$ cat config.mk
export PLATFORM = asap7
export DESIGN_NAME = fb_write_arbiter
export DESIGN_NICKNAME = d
export VERILOG_FILES = /design/src/rtl/fb_arb_pkg.sv /design/src/rtl/fb_write_arbiter_rr_pick.sv /design/src/rtl/fb_write_arbiter.sv
export SDC_FILE = /design/constraint.sdc
export NUM_CORES = 1
export LEC_CHECK = 0
export BUFFER_PORTS_ARGS = -buffer_cell BUFx2_ASAP7_75t_R
export CORE_MARGIN = 1.2
export CORE_UTILIZATION = 35
export CORNER = BC
export CTS_CLUSTER_DIAMETER = 10
export DETAILED_ROUTE_END_ITERATION = 10
export GPL_TIMING_DRIVEN = 1
export PLACE_DENSITY_LB_ADDON = 0.25
export SLEW_MARGIN = 40
export SYNTH_ARGS = -nofsm -noshare
export SYNTH_HDL_FRONTEND = slang
export SYNTH_SLANG_ARGS = --single-unit
$ cat constraint.sdc
# times in ps, capacitances in fF
create_clock -name Clk -period 200 [get_ports Clk]
set_input_delay 40 -clock Clk [delete_from_list [all_inputs] [get_ports Clk]]
set_output_delay 40 -clock Clk [all_outputs]
set_load 5 [all_outputs]
$ cat src/rtl/fb_arb_pkg.sv
// Shared types and frame buffer geometry
// for the frame buffer write arbiter.
package fb_arb_pkg;

   typedef enum logic {IDLE, BURST} arb_state_t;

   localparam int FB_ADDR_W = 19;
   localparam int FB_DATA_W = 8;
   localparam int FB_PIXELS = 307200;

endpackage

$ cat src/rtl/fb_write_arbiter_rr_pick.sv
// Combinational round-robin picker: rotate the
// request vector past the last owner, take the lowest set bit.
module rr_pick
   import fb_arb_pkg::*;
#(
   parameter int NUM_REQ = 4
) (
   input  logic [NUM_REQ-1:0] req,
   input  logic [2:0]         prev_owner,
   output logic               valid,
   output logic [2:0]         winner
);

   localparam logic [3:0] LAST_IDX = 4'(NUM_REQ - 1);
   localparam logic [3:0] N4       = 4'(NUM_REQ);

   logic [3:0]           start;
   logic [3:0]           idx;
   logic [3:0]           sum;
   logic [2*NUM_REQ-1:0] dbl;
   logic [NUM_REQ-1:0]   rot;

   always_comb begin
      start = '0;
      if ({1'b0, prev_owner} < LAST_IDX) begin
         start = {1'b0, prev_owner} + 4'd1;
      end
      dbl = {req, req} >> start;
      rot = NUM_REQ'(dbl);
      idx = '0;
      for (int i = NUM_REQ - 1; i >= 0; i--) begin
         if (rot[i]) begin
            idx = 4'(i);
         end
      end
      sum = start + idx;
      if (sum >= N4) begin
         sum = sum - N4;
      end
      winner = 3'(sum);
      valid  = |req;
   end

endmodule

$ cat src/rtl/fb_write_arbiter.sv
// Round-robin arbiter sharing the frame buffer write port
// between burst-writing pixel engines, with burst length cap.
module fb_write_arbiter
   import fb_arb_pkg::*;
#(
   parameter int NUM_REQ   = 4,
   parameter int ADDR_W    = FB_ADDR_W,
   parameter int DATA_W    = FB_DATA_W,
   parameter int MAX_BURST = 64
) (
   input  logic                      Clk,
   input  logic                      Reset,
   input  logic [NUM_REQ-1:0]        req,
   input  logic [NUM_REQ-1:0]        last,
   input  logic [NUM_REQ*ADDR_W-1:0] req_addr,
   input  logic [NUM_REQ*DATA_W-1:0] req_data,
   output logic [NUM_REQ-1:0]        gnt,
   output logic [ADDR_W-1:0]         fb_wraddress,
   output logic [DATA_W-1:0]         fb_data,
   output logic                      fb_wren,
   output logic                      busy,
   output logic [2:0]                owner
);

   localparam int CNT_W = $clog2(MAX_BURST + 1);

   arb_state_t         state;
   logic [2:0]         prev_owner;
   logic [CNT_W-1:0]   beat_cnt;
   logic               pick_valid;
   logic [2:0]         pick_idx;
   logic               beat;
   logic               last_beat;
   logic               release_now;
   logic [ADDR_W-1:0]  sel_addr;
   logic [DATA_W-1:0]  sel_data;

   rr_pick #(
      .NUM_REQ (NUM_REQ)
   ) u_pick (
      .req        (req),
      .prev_owner (prev_owner),
      .valid      (pick_valid),
      .winner     (pick_idx)
   );

   // gnt is one-hot, so it doubles as the owner's select mask
   always_comb begin
      sel_addr = '0;
      sel_data = '0;
      for (int i = 0; i < NUM_REQ; i++) begin
         if (gnt[i]) begin
            sel_addr = req_addr[i*ADDR_W +: ADDR_W];
            sel_data = req_data[i*DATA_W +: DATA_W];
         end
      end
   end

   assign beat        = (state == BURST) && |(req & gnt);
   assign last_beat   = |(req & gnt & last);
   assign release_now = beat &&
      (last_beat || beat_cnt == CNT_W'(MAX_BURST - 1));

   always_ff @(posedge Clk or posedge Reset) begin
      if (Reset) begin
         state        <= IDLE;
         gnt          <= '0;
         owner        <= '0;
         prev_owner   <= 3'(NUM_REQ - 1);
         beat_cnt     <= '0;
         busy         <= 1'b0;
         fb_wren      <= 1'b0;
         fb_wraddress <= '0;
         fb_data      <= '0;
      end else begin
         fb_wren <= beat;
         if (beat) begin
            fb_wraddress <= sel_addr;
            fb_data      <= sel_data;
         end
         case (state)
            IDLE: begin
               if (pick_valid) begin
                  gnt      <= NUM_REQ'(1) << pick_idx;
                  owner    <= pick_idx;
                  beat_cnt <= '0;
                  busy     <= 1'b1;
                  state    <= BURST;
               end
            end
            BURST: begin
               if (release_now) begin
                  gnt        <= '0;
                  busy       <= 1'b0;
                  prev_owner <= owner;
                  state      <= IDLE;
               end else if (beat) begin
                  beat_cnt <= beat_cnt + CNT_W'(1);
               end
            end
            default: state <= IDLE;
         endcase
      end
   end

endmodule

# Word-level counts from Yosys, hierarchy flattened
# Index checks and enable logic that the tools add are counted.
# totals
register_bits	47
output_inout_bits	36
# classes
shifts	2
reduce_logical	10
addsub	4
bitwise	3
n_lt_le_gt_ge	2
n_eq_ne	5
mux	27
# op_table
cell	n
$mux W19	4
$mux W8	4
$mux W7	3
$pmux W7 S2	1
$mux W4	3
$reduce_or A4 Y1	3
$and A4 B4 Y4	2
$mux W2	4
$pmux W4 S2	1
$shr A8 B4 Y4	1
$add A7 B1 Y7 const B	1
$eq A7 B6 Y1 const B	1
$reduce_and A2 Y1	3
$add A3 B1 Y4 const B	1
$add A4 B2 Y4	1
$ge A4 B3 Y1 const B	1
$mux W1	4
$ne A2 B1 Y1 const B	2
$ne A2 B2 Y1 const B	2
$pmux W1 S2	2
$shl A1 B3 Y4 const A	1
$lt A3 B2 Y1 const B	1
$mux W3	1
$reduce_and A3 Y1	1
other kinds (4)	5

# Depth between registers and ports, before layout
# Gate-level depths: netlist of run 1.
# logic_depth
ltp_word	13
ltp_mapped	9

# Hierarchy
# Synthesis of run 1 repeated with hierarchy kept, for this count alone.
# hier_totals
hier_cells	329
area_unflattened_um2	45.300
# modules_own_cells
module	instances	area_per_inst_um2	cells_each
fb_write_arbiter	1	42.472	300
rr_pick	1	2.829	29

# Least setup slack after synthesis of run 1
# No wires, ideal clock.
# synth_timing
kind	flip-flop to flip-flop
startpoint	register gnt[3]
endpoint	register beat_cnt[4]
synth_period_minus_slack_ps	213.3
arrival_time_ps	198.7
setup_ps	14.6
stages_incl_launch_ff	9
slack_ps	-13.3
cell_sequence	DFFASRHQNx1 > INVx1 > AO22x1 > OAI21x1 > BUFx2 > INVx2 > AND5x1 > XNOR2x2 > AND2x2
# synth_via
elab_chain_len	7
word_cells_on_any_way	10
classes_between	eq/ne: 2; bitwise: 2; reduce/logical: 6
# synth_rtl
item	line	text
start, declared	fb_write_arbiter.sv:17	output logic [NUM_REQ-1:0] gnt,
start signal, assigned	fb_write_arbiter.sv:84	gnt <= NUM_REQ'(1) << pick_idx;
$and A4 B4 Y4 *	fb_write_arbiter.sv:59, fb_write_arbiter.sv:60	
$and A4 B4 Y4	fb_write_arbiter.sv:60	assign last_beat = |(req & gnt & last);
$reduce_or A4 Y1	fb_write_arbiter.sv:60	
$logic_or A1 B1 Y1	fb_write_arbiter.sv:62	(last_beat || beat_cnt == CNT_W'(MAX_BURST - 1));
$logic_and A1 B1 Y1	fb_write_arbiter.sv:61	assign release_now = beat &&
$ne A2 B2 Y1 (no line)	-	
$reduce_and A3 Y1 (no line) *	-	
end signal, assigned	fb_write_arbiter.sv:98	beat_cnt <= beat_cnt + CNT_W'(1);
end, declared	fb_write_arbiter.sv:29	logic [CNT_W-1:0] beat_cnt;
# Mark *: on every way between the ends. The rest lies on a longest branch, timed or not.
# A chain may end at the register's enable or synchronous reset.

# Worst setup path after layout of run 1
# layout_timing
startpoint	register beat_cnt[4]
endpoint	register gnt[2]
# layout_via
elab_chain_len	5
# layout_rtl
item	line
$eq A7 B6 Y1	fb_write_arbiter.sv:62
$logic_or A1 B1 Y1	fb_write_arbiter.sv:62
$logic_and A1 B1 Y1	fb_write_arbiter.sv:61
$ne A2 B1 Y1 (no line)	-
$reduce_and A2 Y1 (no line)	-
# Every way passes these cells.

==> results of run 1 <==
## registers in the layout, summed over array words and instances (netlist names)
name and flops:
prev_owner 2, fb_wren 1, fb_wraddress 19, owner 2
state 1, fb_data 8, gnt 4, busy 1
beat_cnt 7
## routing by layer
metal	up-vias	wire (µm)	share of wire, %	GRT usage [%]
M6	0	0	0	0
M3	343	593	45	15.3
M5	0	72	5.5	3.03
M7	-	0	0	0
M1	1562	-	-	-
M2	2164	493	38	19.1
M4	81	146	11	2.90
## worst min-delay path, stage by stage
cell and delay, ps:
BUFx2 10, INVx1 6, BUFx6f 21
## worst min-delay path by stage
stage / to / start / cells after the start / slack (ps)
6_report: fb_wraddress[5] / Reset / 3 / 12
5_1_grt: fb_wraddress[5] / Reset / 3 / 15
4_1_cts: fb_wraddress[5] / Reset / 3 / 16
3_5_place_dp: beat_cnt[6] / beat_cnt[6] / 1 / 43
3_3_place_gp: beat_cnt[6] / beat_cnt[6] / 1 / 42
2_1_floorplan: beat_cnt[6] / beat_cnt[6] / 1 / 40
## power by group
part	switching, µW	internal [µW]
sequential	63.1	576
clock	110	138
combinational	987	987
total	1160	1700
## synthesized netlist by cell type
cell type    count  share of area (%)
NOR2x1          11                2.2
AO22x1           2               0.59
OR5x1            1               0.26
AND5x1           1               0.26
OA21x2          32                7.3
OR4x1            4               0.92
AND2x4           1               0.33
OR2x2            5               0.98
NAND2x2          1               0.33
AO32x1           2               0.52
INVx2            2               0.26
TIELOx1          1              0.098
AOI211x1         1               0.39
BUFx2           25                4.1
DFFASRHQNx1     45                 38
NAND2x1          5               0.98
AO33x2           2               0.65
AND4x1           3               0.69
BUFx3            3               0.59
AO221x1         27                8.8
OR3x2            1               0.23
MAJx2            2               0.59
OAI21x1          5                1.3
AO221x2          2               0.72
AOI221x1         1               0.46
AND4x2           1               0.26
XNOR2x2          3                1.1
AND2x2          34                6.7
TIEHIx1          1              0.098
OA211x2         28                7.3
AO21x1           5               0.98
INVx1           45                4.4
OR4x2            1               0.26
NOR3x1           1               0.36
AND3x1           4               0.78
OR3x1           27                5.3
BUFx6f           2               0.65
## metrics by stage
stage          setup WS, ps  utilization [%]  instance area (µm²)  setup TNS [ps]
3_3_place_gp          -2.46             48.2                 60.0           -4.80
3_5_place_dp          -7.54             48.2                 60.0           -17.9
5_1_grt               -10.4             49.7                 61.8           -49.5
2_1_floorplan         -6.17                -                 46.6           -21.8
6_report              -6.00             49.7                 61.8           -19.0
4_1_cts               -7.05             49.4                 61.4           -23.9
## cells by family (layout without fill, tap and decap cells)
kind of cell / after synthesis / in the layout
compound gates: 107 / 107
xor+xnor: 3 / 3
fa+ha+maj: 2 / 2
buf+inv: 77 / 239
flops: 45 / 45
other cells: 2 / 46
simple gates: 101 / 101
## area by class of cell
class | count | area (µm²)
Tap cell | 82 | 2.39
Tie cell | 46 | 2.01
Inverter | 47 | 2.14
Multi-Input combinational cell | 213 | 23.0
Fill cell | 666 | 62.5
Timing Repair Buffer | 184 | 14.1
Clock buffer | 8 | 1.09
Sequential cell | 45 | 17.1
## timing repair
| item | in CTS | in global routing |
|---|---|---|
| pin swaps | 3 | 6 |
| setup buffers | 4 | 2 |
| gates resized for setup | 1 | 8 |
| setup endpoints to repair | 7 | 29 |
==> results.md, run 1 <==
* Hold WS at 11.7 ps
* Vias in the first global route at 3944
* GPL Wtd Cong at 0.541
* Clock Tree Buf Depth at 2
* Register area share after synthesis at 38.3%
* Worst-Margin Slew at 74.1 ps
* Max-cap violation count at 0
* Dpl hpwl at 996 µm
* Largest net degree at the start of global routing at 46
* Cts bufs inserted at 5
* Status: finished, violations left
* Root Buffer: BUFx4
* Tmin final at 206 ps
* Hold crit path type: primary input to async pin
* Placed cell count at 611
* Initial drt markers at around 140
* Setup WS post-layout at -6.00 ps
* Family with the most delay on the worst path: simple AND/OR/NAND/NOR gates
* Ys Warns at 1
* R2r setup slk at -6 ps
* Critical path depth at 6
* Compound-Gate Fraction of Synth Area at between 20% and 30%
* Commonest non-fill, non-tap cells in the layout: 151 x BUFx2, 45 x DFFASRHQNx1, 45 x TIEHIx1
* RSZ-0062 raised after global routing: true
* # hold bufs at CTS at 0
* Row count at just over 40
* R2R Path Start: beat_cnt[4]
* Tcrit/Tclk final at 103%
* Die width at between 10 and 15 µm
* Commonest non-fill, non-tap cell in the layout: BUFx2
* GRT Total Usage at 8.20%
* Final Routed Wirelength at 1310 µm
* Critical-path top delay cell: DFFASRHQNx1
* Crit end category: flip-flop
* Slew Limit Fails at 0
* Antenna diodes at 0
* Clock slew at reported path FFs at 19 ps
* End of the critical path: gnt[2]
* Endpoints failing setup at 5
* Sink Count at 45
* Max incr delay on CP at between 40 and 50 ps
* DRC viols at 0
* # nets final at 660
* Bufs and invs on worst path at 0
* Crit path from: beat_cnt[4]
* Syn Inst Count at 337
* Post-synthesis adder-cell area fraction at less than 1%
* Avg Cell Area, Syn at 0.132 µm²
* Area growth, synth to finish at 38.6%
* Slew HR at roughly 77%
* Via-per-instance ratio at 6.64
* Xor/xnor share of the synthesized area at roughly 1.1%
* Core area at 124 µm²
* Skew final at 3.11 ps
* Fin. Hold Viols at 0
* CP startpoint kind: flip-flop
* Clock latency at the later pin of the worst-skew pair at 43 ps
* IO Port Bufs at 152
* CP cell instances: OR5x1 > NOR2x1 > AOI211x1 > OR2x2 > AND2x4 > AO221x2
* Total gr overflow at 0
* Pre-antenna DRT Iters at 5
* Mapped Area at 44.6 µm²
* Final antenna-violating net count at 0
* Non-filler cells, final at 625
* Failing checks: setup timing
* Fmax at ~4900 MHz
* CP Class: flip-flop to flip-flop
* First-pass GRT wire length at 2030 µm
* Crit Reg-Reg Endpoint: gnt[2]
* Worst Reg-to-Reg Cells at 6
* Leakage power at 0.0330 µW
* Share of cells above drive strength 1 at around 57%
* Max FO, Critical Path at 8
* Critical Path RT at 240 ps
* Simple-Gate Fraction of Synth Area at 20.8%
* Die height at 13.7 µm
* Largest family of logic cells by synthesized area: compound AO/OA/AOI/OAI gates
* PwrDens at 46300 nW/µm²
* H-tree lvl count at 2
* Post-DR wirelength/cell at 2.09 µm
* Synth cell types at 37
* Initial Utilization at 35.9%
* Boundary pin count at 154
* Crit path DAT at 246 ps
* #FFs+latches synth at 45
* CTS tree: done
* Die area at 187 µm²
* Total power draw at roughly 2900 µW
* Peak supply drop at about 17 mV
* Via count at 4150
No activity file was read; power rests on OpenSTA's default activity.
==> run 2: changes to the inputs <==
--- a/config.mk
+++ b/config.mk
@@ -6,8 +6,10 @@
 export NUM_CORES = 1
 export LEC_CHECK = 0
 export BUFFER_PORTS_ARGS = -buffer_cell BUFx2_ASAP7_75t_R
+export CELL_PAD_IN_SITES_DETAIL_PLACEMENT = 1
+export CELL_PAD_IN_SITES_GLOBAL_PLACEMENT = 1
 export CORE_MARGIN = 1.2
-export CORE_UTILIZATION = 35
+export CORE_UTILIZATION = 33
 export CORNER = BC
 export CTS_CLUSTER_DIAMETER = 10
 export DETAILED_ROUTE_END_ITERATION = 10
==> results.md, run 2 (synthesis results as in run 1) <==
* Status: finished, violations left
* Failing checks: setup timing
* Root Buffer: BUFx4
* Row count at 42 (+2.4%)
* Initial drt markers at 129 (-7.2%)
* Core area at 131 µm² (+5.4%)
* Hold crit path type: primary input to async pin
* Slew Limit Fails at 0 (unchanged)
* Share of cells above drive strength 1 at 57.8% (+0.68 points)
* Pre-antenna DRT Iters at 4 (-1)
* Largest net degree at the start of global routing at 28 (-39%)
* Tmin final at 200 ps (-5.93 ps)
* H-tree lvl count at 2 (unchanged)
* Critical Path RT at 231 ps (-9 ps)
* Fill cells at 977 (+47%)
* Worst Reg-to-Reg Cells at 7 (+1)
* End of the critical path: beat_cnt[3]
* CTS tree: done
* RSZ-0062 raised after global routing: true
* Slew HR at 73.7% (-3.1 points)
* Bufs and invs on worst path at 1 (+1)
* Post-DR wirelength/cell at 2.27 µm (+8.5%)
* Placed cell count at 619 (+1.3%)
* Antenna diodes at 0 (unchanged)
* Max incr delay on CP at 44 ps (about the same)
* Critical path depth at 7 (+1)
* Final antenna-violating net count at 0 (unchanged)
* Clock latency at the later pin of the worst-skew pair at 44 ps (about the same)
* Family with the most delay on the worst path: simple AND/OR/NAND/NOR gates
* Peak supply drop at 9.26 mV (-46%)
* Fin. Hold Viols at 0 (unchanged)
* Crit path from: beat_cnt[0]
* Area growth, synth to finish at 39.7%
* Die area at 197 µm² (+5.0%)
* R2R Path Start: beat_cnt[0]
* Fmax at 5000 MHz (+3.0%)
* Commonest non-fill, non-tap cell in the layout: BUFx2
* Final Routed Wirelength at 1430 µm (+9.6%)
* Total gr overflow at 0 (unchanged)
* # hold bufs at CTS at 0 (unchanged)
* R2r setup slk at -0.07 ps (+6 ps)
* Via-per-instance ratio at 6.84 (+3.0%)
* First-pass GRT wire length at 2170 µm (+7.0%)
* Non-filler cells, final at 631 (+0.96%)
* Setup WS post-layout at -0.0740 ps (+5.93 ps)
* Tcrit/Tclk final at 100% (-3.0 points)
* Clock Tree Buf Depth at 2 (unchanged)
* GPL Wtd Cong at 0.551 (+1.9%)
* Initial Utilization at 34.0% (-1.8 points)
* Endpoints failing setup at 1 (-4)
* Max-cap violation count at 0 (unchanged)
* Max FO, Critical Path at 3 (-5)
* Dpl ws at -4.54 ps (+3.01 ps)
* PwrDens at 46100 nW/µm² (-0.37%)
* Biggest register: fb_wraddress
* GRT Total Usage at 8.76% (+0.56 points)
* IO Port Bufs at 152 (unchanged)
* Cts bufs inserted at 5 (unchanged)
* Crit Reg-Reg Endpoint: beat_cnt[3]
* Vias in the first global route at 4181 (+6.0%)
* Sink Count at 45 (unchanged)
* # nets final at 665 (+0.76%)
* Boundary pin count at 154 (unchanged)
* Leakage power at 0.0333 µW (+0.90%)
* CP cell instances: OR5x1 > NOR2x1 > AOI211x1 > BUFx3 > AND4x2 > XNOR2x2 > AND2x2
* Commonest non-fill, non-tap cells in the layout: 151 x BUFx2, 45 x DFFASRHQNx1, 45 x TIEHIx1
* CP Class: flip-flop to flip-flop
* Top Registers: fb_wraddress: 19 flops, fb_data: 8 flops, beat_cnt: 7 flops
* DRC viols at 0 (unchanged)
* TNS Setup at -0.0740 ps (+18.9 ps)
* Crit path DAT at 231 ps (-14 ps)
* Clock slew at reported path FFs at 19 ps (about the same)
* Dpl hpwl at 1120 µm (+12%)
* Die width at 14.0 µm (+2.5%)
* Crit end category: flip-flop
* Largest register FFs at 19 (unchanged)
* Critical-path top delay cell: DFFASRHQNx1
* CP startpoint kind: flip-flop
* Via count at 4314 (+4.0%)
* Skew final at 2.84 ps (-0.267 ps)
* Worst-Margin Slew at 84.2 ps (+10.0 ps)
* Die height at 14.0 µm (+2.5%)
[run 2: cell types whose count changed in the layout (fill, tap and decap cells not counted), sizes merged]
cell | before | now
BUF | 192 | 196
[run 2: power breakdown]
part | leakage (µW) | internal [µW] | switching [µW] | total, µW
Combinational | 0.0275 | 1030 | 1010 | 2040
Clock | 0.000576 | 89.0 | 106 | 195
Sequential | 0.00525 | 576 | 64.3 | 640
Total | 0.0333 | 1690 | 1180 | 2870
[run 2: worst min path at each step]
stage | from | slack, ps | cells after the start | to
floorplan | beat_cnt[6] | 40 | 1 | beat_cnt[6]
global placement | beat_cnt[5] | 42 | 1 | beat_cnt[5]
detailed placement | beat_cnt[5] | 43 | 1 | beat_cnt[5]
CTS | Reset | 11 | 2 | fb_wraddress[6]
global route | Reset | 12 | 2 | fb_wraddress[6]
finish | Reset | 12 | 2 | beat_cnt[6]
[run 2: routing by layer]
layer | global-route usage, % | wire (µm) | up-vias
M1 | - | - | 1571
M2 | 19.2 | 541 | 2322
M3 | 17.0 | 645 | 327
M4 | 3.56 | 154 | 94
M5 | 3.13 | 89 | 0
M6 | 0 | 0 | 0
M7 | 0 | 0 | -
[run 2: repair_timing]
| item | 4_1_cts | 5_1_grt |
|---|---|---|
| endpoints found under the hold margin | 0 | 0 |
| setup buffers | 1 | 4 |
| setup endpoints to repair | 5 | 7 |
| pin swaps | 0 | 3 |
| gates resized for setup | 7 | 6 |
[run 2: stage by stage]
step	hold WS, ps	cell area (µm²)	utilization [%]	power [µW]
after floorplan	40.1	46.6	-	2250
after global placement	42.2	60.8	46.4	2640
after detailed placement	43.2	60.8	46.4	2660
after CTS	11.3	61.7	47.1	2870
after global routing	11.5	62.3	47.5	2980
final	12.1	62.3	47.5	2870
[run 2: cell type report]
cell class	instances	area [µm²]	share of cell area [%]
sequential	45	17.1	27.4
tap	84	2.45	3.93
multi-input combinational	213	23.1	37.1
tie	46	2.01	3.23
clock buffer	7	0.758	1.22
inverter	47	2.14	3.44
timing repair buffer	189	14.8	23.7
